$ cat src/rtl/irq_pend_enc.sv
// Pending-request capture and single-source priority offer on a valid/ready handshake.
// Optional build macro IRQ_PEND_ENC_MASK_EN adds the per-source enable input `mask`.
module irq_pend_enc #(
  parameter int CNT_W = 8,
  parameter int EDGE  = 1
) (
  input  logic             clk,
  input  logic             rst_n,
  input  logic [7:0]       req,
  input  logic             rdy,
  input  logic             ovf_clr,
`ifdef IRQ_PEND_ENC_MASK_EN
  input  logic [7:0]       mask,
`endif
  output logic             vld,
  output logic [2:0]       idx,
  output logic [7:0]       pend,
  output logic [7:0]       ovf,
  output logic [CNT_W-1:0] svc_cnt
);

  typedef enum logic {S_IDLE = 1'b0, S_OFFER = 1'b1} state_e;

  state_e           state_q, state_d;
  logic [7:0]       req_q, req_d;
  logic [7:0]       pend_q, pend_d;
  logic [7:0]       ovf_q, ovf_d;
  logic [2:0]       idx_q, idx_d;
  logic             vld_q, vld_d;
  logic [CNT_W-1:0] cnt_q, cnt_d;
  logic [7:0]       set_s, clr_s, en_s, sel_s;
  logic             accept_s;

  // Highest set bit wins; an all-zero vector encodes to 0 and is never offered.
  function automatic logic [2:0] prio_enc(input logic [7:0] v);
    logic [2:0] r;
    r = 3'd0;
    for (int i = 0; i < 8; i++) begin
      r = v[i] ? 3'(i) : r;
    end
    return r;
  endfunction

`ifdef IRQ_PEND_ENC_MASK_EN
  assign en_s = mask;
`else
  assign en_s = 8'hFF;
`endif

  assign sel_s = pend_q & en_s;

  always_comb begin
    accept_s = vld_q & rdy;
    clr_s    = accept_s ? (8'd1 << idx_q) : 8'd0;
    req_d    = req;
    if (EDGE != 0) begin
      set_s = req & ~req_q;
      // A fresh edge on a still-pending, not-being-cleared source is a lost request.
      ovf_d = (ovf_q & {8{~ovf_clr}}) | (set_s & pend_q & ~clr_s);
    end else begin
      set_s = req;
      ovf_d = 8'h00;
    end
    pend_d = (pend_q & ~clr_s) | set_s;
    if (accept_s && (cnt_q != {CNT_W{1'b1}})) begin
      cnt_d = cnt_q + CNT_W'(1);
    end else begin
      cnt_d = cnt_q;
    end

    state_d = state_q;
    vld_d   = vld_q;
    idx_d   = idx_q;
    case (state_q)
      S_IDLE: begin
        if (|sel_s) begin
          idx_d   = prio_enc(sel_s);
          vld_d   = 1'b1;
          state_d = S_OFFER;
        end else begin
          vld_d   = 1'b0;
        end
      end
      S_OFFER: begin
        if (accept_s) begin
          vld_d   = 1'b0;
          state_d = S_IDLE;
        end else begin
          vld_d   = 1'b1;
        end
      end
      default: begin
        vld_d   = 1'b0;
        state_d = S_IDLE;
      end
    endcase
  end

  always_ff @(posedge clk) begin
    if (!rst_n) begin
      state_q <= S_IDLE;
      req_q   <= 8'h00;
      pend_q  <= 8'h00;
      ovf_q   <= 8'h00;
      idx_q   <= 3'd0;
      vld_q   <= 1'b0;
      cnt_q   <= {CNT_W{1'b0}};
    end else begin
      state_q <= state_d;
      req_q   <= req_d;
      pend_q  <= pend_d;
      ovf_q   <= ovf_d;
      idx_q   <= idx_d;
      vld_q   <= vld_d;
      cnt_q   <= cnt_d;
    end
  end

  assign vld     = vld_q;
  assign idx     = idx_q;
  assign pend    = pend_q;
  assign ovf     = ovf_q;
  assign svc_cnt = cnt_q;

endmodule

$ cat config.mk
export PLATFORM = asap7
export DESIGN_NAME = irq_pend_enc
export DESIGN_NICKNAME = d
export VERILOG_FILES = /design/src/rtl/irq_pend_enc.sv
export SDC_FILE = /design/constraint.sdc
export NUM_CORES = 1
export LEC_CHECK = 0
export ABC_AREA = 1
export BUFFER_PORTS_ARGS = -buffer_cell BUFx4_ASAP7_75t_R
export CORE_MARGIN = 1.2
export CORE_UTILIZATION = 50
export CORNER = TC
export DETAILED_ROUTE_END_ITERATION = 12
export PLACE_DENSITY_LB_ADDON = 0.12
export SYNTH_ARGS = -nofsm -noshare
export SYNTH_HDL_FRONTEND = slang
export SYNTH_SLANG_ARGS = --single-unit
$ cat constraint.sdc
# times in ps, capacitances in fF
create_clock -name clk -period 370 [get_ports clk]
set_input_delay 18.5 -clock clk [delete_from_list [all_inputs] [get_ports clk]]
set_output_delay 18.5 -clock clk [all_outputs]
set_load 2 [all_outputs]
# Yosys cells after proc, flatten, opt, wreduce, memory -nomap -nowiden
# Cells that the tools add are included.
[classes]
add_sub_neg = 1
n_eq_ne = 1
shift = 1
muxes = 11
bitwise = 12
reduce_logical = 3
[ops]
columns = ["cell", "n"]
rows = [
  ["$and 8x8->8", 5],
  ["$not 8->8", 2],
  ["$or 8x8->8", 2],
  ["$mux 3", 4],
  ["$add 8x1->8 const B", 1],
  ["$mux 8", 1],
  ["$ne 8x8->1 const B", 1],
  ["$reduce_or 8->1", 1],
  ["$shl 1x3->8 const A", 1],
  ["$mux 2", 2],
  ["$mux 1", 3],
  ["$not 1->1", 2],
  ["$pmux 1 s2", 1],
  ["$reduce_and 2->1", 1],
  ["$and 1x1->1", 1],
  ["$logic_and 1x1->1", 1],
]
[totals]
register_bits = 36
input_bits = 12
output_inout_bits = 28
word_cells = 35

# Logic depth before layout (Yosys ltp)
# Gate-level depths: netlist (run 1).
[logic_depth]
ltp_word = 7
depth_mapped = 6
mapped_depth_nobuf = 6

# Least setup slack after synthesis (run 1)
# No wires, ideal clock.
[synth_timing]
path_type = "reg2reg"
from = "register cnt_q[0], in the netlist svc_cnt[0]"
to = "register cnt_q[0], in the netlist svc_cnt[0]"
setup_ps = 20.4
arrival_time_ps = 204.0
required_ps = 349.6
setup_slack_ps = 145.6
path_stages_with_launch = 7
path_buffers = 0
synth_period_minus_slack_ps = 224.4
cell_sequence = "DFFHQNx1 NOR2x2 NAND2x2 NOR2x2 AOI21x1 NOR2x1 NOR2x2"
[synth_between]
elab_chain_len = 2
elab_cells_between_ends = 3
classes_between = "add/sub (1); eq/ne (1); reduce/logical (1)"
[synth_lines]
columns = ["element", "line_no", "text"]
rows = [
  ["start: declaration", "30", "logic [CNT_W-1:0] cnt_q, cnt_d;"],
  ["start signal: assignment", "107", "cnt_q <= {CNT_W{1'b0}};"],
  ["start signal: assignment", "115", "cnt_q <= cnt_d;"],
  ["parallel branches: the longest is 2 deep, another holds $add 8x1->8", "-", ""],
]
# Parallel ways; which one is timed is not known.
# A chain may end at the register's enable or synchronous reset.

# Final worst setup path (run 1)
[layout_timing]
from = "register cnt_q[0], in the netlist svc_cnt[0]"
to = "register cnt_q[3], in the netlist svc_cnt[3]"
# The elaborated chain is that of the path after synthesis.

==> results of run 1 <==
-- cells in the mapped netlist (all sizes together) --
cell    instances
INV            34
NAND3           2
OA211           1
NOR3            1
AND3            1
AND2           18
NAND2          29
BUF             4
XOR2            4
OA21           10
OAI21           7
NOR2           22
AOI21          25
OR3             1
AO21            2
DFFHQN         36
-- per-layer routing --
metal / vias to the layer above / track usage / wire [um]
M7: - / 0 / 0
M6: 0 / 0 / 0
M5: 0 / 0.0220 / 17
M4: 27 / 0.0308 / 29
M3: 54 / 0.118 / 190
M2: 829 / 0.127 / 168
M1: 702 / - / -
-- final cells by class --
class                   instances  area, um2  area share
well taps                      50       1.46      0.0465
flip-flops and latches         36       10.5       0.335
repair buffers                 47       4.56       0.146
clock buffers                   7      0.598      0.0191
inverters                      34       1.50      0.0479
multi-input cells             123       12.7       0.406
-- per-stage QoR --
stage	instance area [um2]	setup slack [ps]	power, mW	cells	hold WS, ps
after floorplan	25.0	146	0.170	197	25.5
after global placement	30.2	136	0.185	282	50.8
after detailed placement	30.2	131	0.185	282	50.9
after CTS	31.3	129	0.243	297	5.71
after global routing	31.3	119	0.249	297	3.36
final	31.3	129	0.242	297	7.34
-- final timing paths --
path	endpoint	cells past startpoint
setup / recovery	svc_cnt[3]$_SDFFE_PN0P_	6
hold / removal	req_q[2]$_SDFF_PN0_	3
setup reg to reg	svc_cnt[3]$_SDFFE_PN0P_	6
hold reg to reg	svc_cnt[7]$_SDFFE_PN0P_	1
-- power by group --
group	switching, mW	internal, mW
combinational	0.0279	0.0254
sequential	0.00614	0.122
clock	0.0367	0.0236
total	0.0708	0.171
-- state kept, by name, indices dropped and copies added (netlist names) --
name,count
idx,3
vld,1
pend,8
svc_cnt,8
ovf,8
req_q,8
-- worst max-delay path: cells and delay by family, from the launching register on --
| kind | cells | cell delay, ps |
|---|---|---|
| flops | 1 | 77 |
| simple gates | 5 | 113 |
| compound gates | 1 | 37 |
-- logic make-up (layout without fill, tap and decap cells) --
logic type / Yosys count / count (layout) / share of synthesized area
buffers and inverters: 38 / 88 / 0.0717
flip-flops: 36 / 36 / 0.420
AO/OA/AOI/OAI: 45 / 45 / 0.202
XOR/XNOR: 4 / 4 / 0.0256
AND/OR/NAND/NOR: 74 / 74 / 0.281
-- timing repair --
item / 4_1_cts / 5_1_grt
resized for setup: 0 / 0
endpoints found under the setup margin: 0 / 0
hold endpoints to repair: 8 / 0
hold buffers: 8 / 0
==> qor.txt, run 1 <==
wire per inst: 1.36 um
Max-Slew Margin vs Limit: 0.514
Die W: 9.47 um
Pleak: 26.8 nW
Final Setup Violations: 0
number of DRC markers in iteration 0: 11
slowest CP cell: DFFHQNx1
final WL: 405 um
Layout Nets: 259
fin util: 0.662
peak supply drop: 1.65 mV
min-delay worst type: in -> reg
cell accounting for the most synthesized area: DFFHQNx1
most frequent cells in the layout: 39 x BUFx4, 36 x DFFHQNx1, 33 x INVx1
# port buffers: 39
Clock Latency Late Sink: 51 ps
Tightest Pin Transition: 156 ps
fraction of layout cells with a size suffix above 1: 0.381
PD cells: 7710 mW/mm2
vias in the first global route: 1,624
Setup Fix Bufs, Post-CTS: 0
minimum clock period: 241 ps
Worst EP arrival: 280 ps
placeable core region: 47.4 um2
GRT overflow: 0
Final period util: 0.651
Worst EP required: 409 ps
synth warn: 1
Gate Count Post-Synth: 197
R2R Path Start: svc_cnt[0]$_SDFFE_PN0P_
r2r setup slk: 129 ps
worst setup path start: svc_cnt[0]$_SDFFE_PN0P_
Final Hold Viols: 0
area grow syn2layout: 25.3%
crit end category: flip-flop
n_diodes: 0
clock root cell: BUFx2
GR Util All Layers: 0.0611
Startpoint Class: flip-flop
Worst Clk Skew: 4.23 ps
DP HPWL: 317 um
Final Wtd Congestion: 0.515
FILL cells: 278
Syn Area/Cell: 0.127 um2
largest net degree at the start of global routing: 26
1st-pass router iterations: 2
H-tree levels: 2
cts bufs inserted: 5
Synth Cell Area: 25.0 um2
Syn Nets: 209
CP peak stage delay: 77 ps
synth top area cells: DFFHQNx1 42%, AOI21x1 12%, NAND2x1 9.4%
RSZ-0062 raised after global routing: no
register area share after synthesis: 0.420
die height: 9.47 um
vias per cell: 5.43
die area: 89.7 um2
unique cell type count in the Yosys netlist: 19
first-pass GRT wire length: 696 um
min-delay src: req[2]
CTS tree: built
Worst-path clk slew: 33 ps
FF+latch count, synth: 36
most common cell after layout, fill and taps aside: BUFx4
CTS max path bufs: 2
Rows: 25
top cell type's share of synthesized area: 0.420
Final ANT Viol Nets: 0
maximum fanout along the worst path: 6
f_max: 4150 MHz
Ports: 40
outcome: complete, no violations
DR vias: 1,612
crit-path most repeated cell: NOR2x2
Critical Path, Cell by Cell: NOR2x2, NAND2x2, NOR2x2, AOI21x1, NOR2x1, NOR2x2
Slew Viols, Final: 0
Sum Neg Setup Slack: 0 ps
DRC errors left: 0
clk sinks: 36
initial core utilization: 0.528
kind of critical path: reg -> reg
MaxCap Viol Count: 0
(Power assumes the default switching activity.)
==> run 2: changes to the inputs <==
- clock period: 370 -> 240 ps (I/O delays scaled with it)
==> qor.txt, run 2 (synthesis gave the netlist of run 1 again) <==
outcome: complete, no violations (unchanged)
min-delay worst type: in -> reg (unchanged)
area grow syn2layout: 28.7% (was 25.3%)
crit end category: flip-flop (unchanged)
clk sinks: 36 (unchanged)
clock root cell: BUFx2 (unchanged)
PD cells: 11,600 mW/mm2 (was 7710 mW/mm2)
Slew Viols, Final: 0 (unchanged)
PostCTS Resize Cnt: 0 (unchanged)
Ports: 40 (unchanged)
M2 Wirelength: 166 um (was 168 um)
Die W: 9.47 um (unchanged)
placeable core region: 47.4 um2 (unchanged)
first-pass GRT wire length: 725 um (was 696 um)
peak supply drop: 2.20 mV (was 1.65 mV)
minimum clock period: 225 ps (was 241 ps)
Flop pwr share: 0.525 (was 0.529)
most common cell after layout, fill and taps aside: BUFx4 (unchanged)
Final Hold Viols: 0 (unchanged)
final WL: 421 um (was 405 um)
Final Setup Violations: 0 (unchanged)
number of DRC markers in iteration 0: 3 (was 11)
vias in the first global route: 1,668 (was 1,624)
die area: 89.7 um2 (unchanged)
M3 Wirelength: 205 um (was 190 um)
GR peak layer: M2 (unchanged)
final instance area: 32.2 um2 (was 31.3 um2)
Final Wtd Congestion: 0.513 (was 0.515)
Psw: 0.109 mW (was 0.0708 mW)
FILL cells: 290 (was 278)
DRC errors left: 0 (unchanged)
Internal Power: 0.266 mW (was 0.171 mW)
Sum Neg Setup Slack: 0 ps (unchanged)
Setup Fix Bufs, Post-CTS: 0 (unchanged)
# port buffers: 39 (unchanged)
switching fraction of total power: 0.291 (was 0.293)
Worst-path clk slew: 32 ps (was 33 ps)
Critical Path, Cell by Cell: NOR2x1, NAND2x2, NOR2x2, AOI21x1, NOR2x1, NOR2x2 (was NOR2x2, NAND2x2, NOR2x2, AOI21x1, NOR2x1, NOR2x2)
Worst Clk Skew: 4.60 ps (was 4.23 ps)
n_diodes: 0 (unchanged)
Worst EP required: 280 ps (was 409 ps)
Worst EP arrival: 264 ps (was 280 ps)
Clock Latency Late Sink: 52 ps (was 51 ps)
die height: 9.47 um (unchanged)
M3 usage: 0.128 (was 0.118)
H-tree levels: 2 (unchanged)
cts bufs inserted: 5 (unchanged)
CP peak stage delay: 68 ps (was 77 ps)
GRT M4 Usage: 0.0322 (was 0.0308)
Global Route M2 Usage: 0.130 (was 0.127)
Startpoint Class: flip-flop (unchanged)
largest net degree at the start of global routing: 26 (unchanged)
CTS max path bufs: 2 (unchanged)
1st-pass router iterations: 2 (unchanged)
kind of critical path: reg -> reg (unchanged)
Tightest Pin Transition: 93.3 ps (was 156 ps)
RSZ-0062 raised after global routing: no (unchanged)
Final ANT Viol Nets: 0 (unchanged)
maximum fanout along the worst path: 6 (unchanged)
DP HPWL: 317 um (about the same)
GRT overflow: 0 (unchanged)
Comb pwr share: 0.230 (was 0.221)
slowest CP cell: DFFHQNx1 (unchanged)
wire per inst: 1.37 um (was 1.36 um)
MaxCap Viol Count: 0 (unchanged)
f_max: 4450 MHz (was 4150 MHz)
M4 wire length: 30 um (was 29 um)
Rows: 25 (unchanged)
Layout Nets: 270 (was 259)
Max-Slew Margin vs Limit: 0.709 (was 0.514)
Placed Area: 30.4 um2 (was 30.2 um2)
DR vias: 1,662 (was 1,612)
GR Util All Layers: 0.0646 (was 0.0611)
initial core utilization: 0.528 (unchanged)
CTS tree: built (unchanged)
Clock Power Share: 0.245 (was 0.250)
vias per cell: 5.40 (was 5.43)
Pleak: 27.8 nW (was 26.8 nW)
Final period util: 0.936 (was 0.651)
most frequent cells in the layout: 39 x BUFx4, 36 x DFFHQNx1, 33 x INVx1 (unchanged)
fraction of layout cells with a size suffix above 1: 0.407 (was 0.381)
run 2: cell count changes in the layout (fill, tap and decap cells not counted):
cell	delta
BUFx2	+8
BUFx3	+3
run 2: per-layer routing:
layer	vias up	share of wire
M2	851	0.39
M5	0	0.040
M7	-	0
M4	28	0.071
M6	0	0
M1	724	-
M3	59	0.49
run 2: cell type report:
type / instances / area (um2) / area share
Clock buffer: 7 / 0.598 / 0.0186
Inverter: 34 / 1.50 / 0.0466
Multi-Input combinational cell: 123 / 12.7 / 0.395
Sequential cell: 36 / 10.5 / 0.326
Tap cell: 50 / 1.46 / 0.0453
Timing Repair Buffer: 58 / 5.41 / 0.168
run 2: timing repair:
action                                  CTS  global route
hold endpoints to repair                  8             1
hold buffers                             15             1
endpoints found under the setup margin    0             0
run 2: worst paths after layout:
| check | slack [ps] | depth (start not counted) | startpoint | to |
|---|---|---|---|---|
| max | 15 | 6 | svc_cnt[3]$_SDFFE_PN0P_ | svc_cnt[0]$_SDFFE_PN0P_ |
| min reg2reg | 59 | 1 | svc_cnt[7]$_SDFFE_PN0P_ | svc_cnt[7]$_SDFFE_PN0P_ |
| max reg2reg | 15 | 6 | svc_cnt[3]$_SDFFE_PN0P_ | svc_cnt[0]$_SDFFE_PN0P_ |
| min | 6 | 3 | rst_n | svc_cnt[0]$_SDFFE_PN0P_ |
run 2: worst max-delay path, delay by kind of cell (launching register included):
family,cells,cell delay (ps)
AOI/OAI and AO/OA,1,36
DFF,1,68
and+or+nand+nor,5,108
run 2: power by group through the flow:
stage | clock network, mW | logic (mW) | registers, mW
4_1_cts | 0.0942 | 0.0865 | 0.197
2_1_floorplan | 0 | 0.0577 | 0.204
5_1_grt | 0.0989 | 0.0909 | 0.198
6_report | 0.0917 | 0.0861 | 0.197
3_3_place_gp | 0 | 0.0820 | 0.204
3_5_place_dp | 0 | 0.0823 | 0.204
run 2: metrics by stage:
step | cells | setup slack, ps | power [mW] | utilization | hold slack, ps
after global routing | 308 | 6.06 | 0.388 | 0.679 | 2.38
final | 308 | 15.3 | 0.375 | 0.679 | 5.88
after floorplan | 197 | 15.6 | 0.261 | - | 19.0
after CTS | 307 | 13.9 | 0.378 | 0.678 | 0.322
after detailed placement | 285 | 14.6 | 0.287 | 0.642 | 44.5
after global placement | 285 | 18.5 | 0.286 | 0.642 | 44.3
==> run 3: changes to the inputs <==
- CAP_MARGIN: not set -> 20
- CTS_BUF_LIST: not set -> BUFx8_ASAP7_75t_R
- REMOVE_ABC_BUFFERS: not set -> 1
==> qor.txt, run 3 (synthesis gave the netlist of run 1 again) <==
Ports: 40 (unchanged)
die height: 9.47 um (unchanged)
Worst EP required: 276 ps (was 280 ps)
Hold Path Stages: 3 (unchanged)
vias in the first global route: 1,678 (was 1,668)
Critical Path, Cell by Cell: NOR2x2, NAND2x2, NOR2x2, AOI21x1, NOR2x1, NOR2x2 (was NOR2x1, NAND2x2, NOR2x2, AOI21x1, NOR2x1, NOR2x2)
# port buffers: 39 (unchanged)
area grow syn2layout: 28.1% (was 28.7%)
first-pass GRT wire length: 709 um (was 725 um)
RSZ-0062 raised after global routing: no (unchanged)
initial core utilization: 0.528 (unchanged)
Sum Neg Setup Slack: 0 ps (unchanged)
final instance area: 32.1 um2 (was 32.2 um2)
min-delay worst type: in -> reg (unchanged)
minimum clock period: 224 ps (was 225 ps)
peak supply drop: 4.05 mV (was 2.20 mV)
Rows: 25 (unchanged)
Worst EP arrival: 260 ps (was 264 ps)
GRT overflow: 0 (unchanged)
kind of critical path: reg -> reg (unchanged)
worst path bufs/invs: 0 (unchanged)
Worst-path clk slew: 15 ps (was 32 ps)
H-tree levels: 2 (unchanged)
Die W: 9.47 um (unchanged)
slowest CP cell: DFFHQNx1 (unchanged)
switching fraction of total power: 0.260 (was 0.291)
crit-path most repeated cell: NOR2x2
Internal Power: 0.316 mW (was 0.266 mW)
Worst path depth: 6 (unchanged)
CTS tree: built (unchanged)
FF-to-FF path depth: 6 (unchanged)
PD cells: 13,300 mW/mm2 (was 11,600 mW/mm2)
Final Hold Viols: 0 (unchanged)
f_max: 4460 MHz (was 4450 MHz)
cts bufs inserted: 5 (unchanged)
CTS max path bufs: 2 (unchanged)
largest net degree at the start of global routing: 25 (was 26)
Startpoint Class: flip-flop (unchanged)
Final Wtd Congestion: 0.545 (was 0.513)
final WL: 404 um (was 421 um)
crit end category: flip-flop (unchanged)
maximum fanout along the worst path: 6 (unchanged)
Placed Area: 30.3 um2 (was 30.4 um2)
Comb pwr share: 0.196 (was 0.230)
Slew Viols, Final: 0 (unchanged)
DP HPWL: 318 um (was 317 um)
wire per inst: 1.35 um (was 1.37 um)
1st-pass router iterations: 4 (was 2)
number of DRC markers in iteration 0: 7 (was 3)
Final ANT Viol Nets: 0 (unchanged)
die area: 89.7 um2 (unchanged)
GR Util All Layers: 0.0617 (was 0.0646)
DR vias: 1,659 (was 1,662)
fraction of layout cells with a size suffix above 1: 0.380 (was 0.407)
Final period util: 0.934 (was 0.936)
most common cell after layout, fill and taps aside: BUFx4 (unchanged)
Pleak: 28.0 nW (was 27.8 nW)
cell family with most CP delay: simple AND/OR/NAND/NOR gates (unchanged)
CP peak stage delay: 68 ps (about the same)
placeable core region: 47.4 um2 (unchanged)
outcome: complete, no violations (unchanged)
Clock Power Share: 0.339 (was 0.245)
most frequent cells in the layout: 39 x BUFx4, 36 x DFFHQNx1, 35 x INVx1 (was 39 x BUFx4, 36 x DFFHQNx1, 33 x INVx1)
MaxCap Viol Count: 0 (unchanged)
r2r setup slk: 16 ps (was 15 ps)
n_diodes: 0 (unchanged)
clock root cell: BUFx8 (was BUFx2)
Layout Nets: 261 (was 270)
Clock Latency Late Sink: 47 ps (was 52 ps)
Worst Clk Skew: 1.87 ps (was 4.60 ps)
vias per cell: 5.53 (was 5.40)
Flop pwr share: 0.466 (was 0.525)
Final Setup Violations: 0 (unchanged)
Max-Slew Margin vs Limit: 0.525 (was 0.709)
Psw: 0.111 mW (was 0.109 mW)
clk sinks: 36 (unchanged)
Setup Fix Bufs, Post-CTS: 0 (unchanged)
Tightest Pin Transition: 152 ps (was 93.3 ps)
DRC errors left: 0 (unchanged)
[run 3: cell count changes in the layout (fill, tap and decap cells not counted)]
| cell | before | now |
|---|---|---|
| INVx1 | 33 | 35 |
| BUFx4f | 2 | 0 |
| BUFx2 | 21 | 8 |
| BUFx3 | 3 | 2 |
| BUFx8 | 0 | 6 |
[run 3: worst reg2reg max path, stage by stage (launching register included)]
cell	delay, ps
DFFHQNx1	68
NOR2x2	30
NAND2x2	24
NOR2x2	14
AOI21x1	37
NOR2x1	28
NOR2x2	13
[run 3: worst paths after layout]
check,from,endpoint
worst max-delay path,svc_cnt[1]$_SDFFE_PN0P_,svc_cnt[0]$_SDFFE_PN0P_
worst min-delay path,req[1],req_q[1]$_SDFF_PN0_
worst max register to register,svc_cnt[1]$_SDFFE_PN0P_,svc_cnt[0]$_SDFFE_PN0P_
worst min register to register,svc_cnt[7]$_SDFFE_PN0P_,svc_cnt[7]$_SDFFE_PN0P_
[run 3: timing repair]
item	CTS	global route
hold endpoints to repair	8	0
endpoints found under the setup margin	0	0
gates resized for setup	0	0
hold buffers	8	0
[run 3: power by group through the flow]
stage | clock, mW | sequential [mW] | combinational [mW]
floorplan | 0 | 0.204 | 0.0552
global placement | 0 | 0.204 | 0.0822
detailed placement | 0 | 0.204 | 0.0825
CTS | 0.146 | 0.199 | 0.0847
global route | 0.151 | 0.200 | 0.0887
finish | 0.145 | 0.199 | 0.0836
[run 3: per-layer routing]
layer / GRT usage / vias to the layer above / part of all wire / wire, um
M1: - / 707 / - / -
M4: 0.0239 / 30 / 0.067 / 27
M2: 0.126 / 850 / 0.39 / 158
M5: 0.0306 / 0 / 0.059 / 24
M3: 0.121 / 72 / 0.48 / 193
M7: 0 / - / 0 / 0
M6: 0 / 0 / 0 / 0
[run 3: final cells by class]
cell class	instances	area [um2]
fill	256	15.3
inverter	34	1.50
multi-input combinational	123	12.7
clock inverter	2	0.0875
tap	50	1.46
sequential	36	10.5
clock buffer	6	1.05
timing repair buffer	49	4.74
[run 3: metrics by stage]
stage / hold slack (ps) / power (mW) / std cells / utilization / setup WS (ps)
3_3_place_gp: 44.3 / 0.286 / 284 / 0.640 / 14.7
2_1_floorplan: 12.5 / 0.259 / 193 / - / 15.6
4_1_cts: 9.92 / 0.430 / 300 / 0.677 / 14.9
5_1_grt: 9.61 / 0.440 / 300 / 0.677 / 6.23
6_report: 10.1 / 0.427 / 300 / 0.677 / 15.9
3_5_place_dp: 44.5 / 0.287 / 284 / 0.640 / 9.25
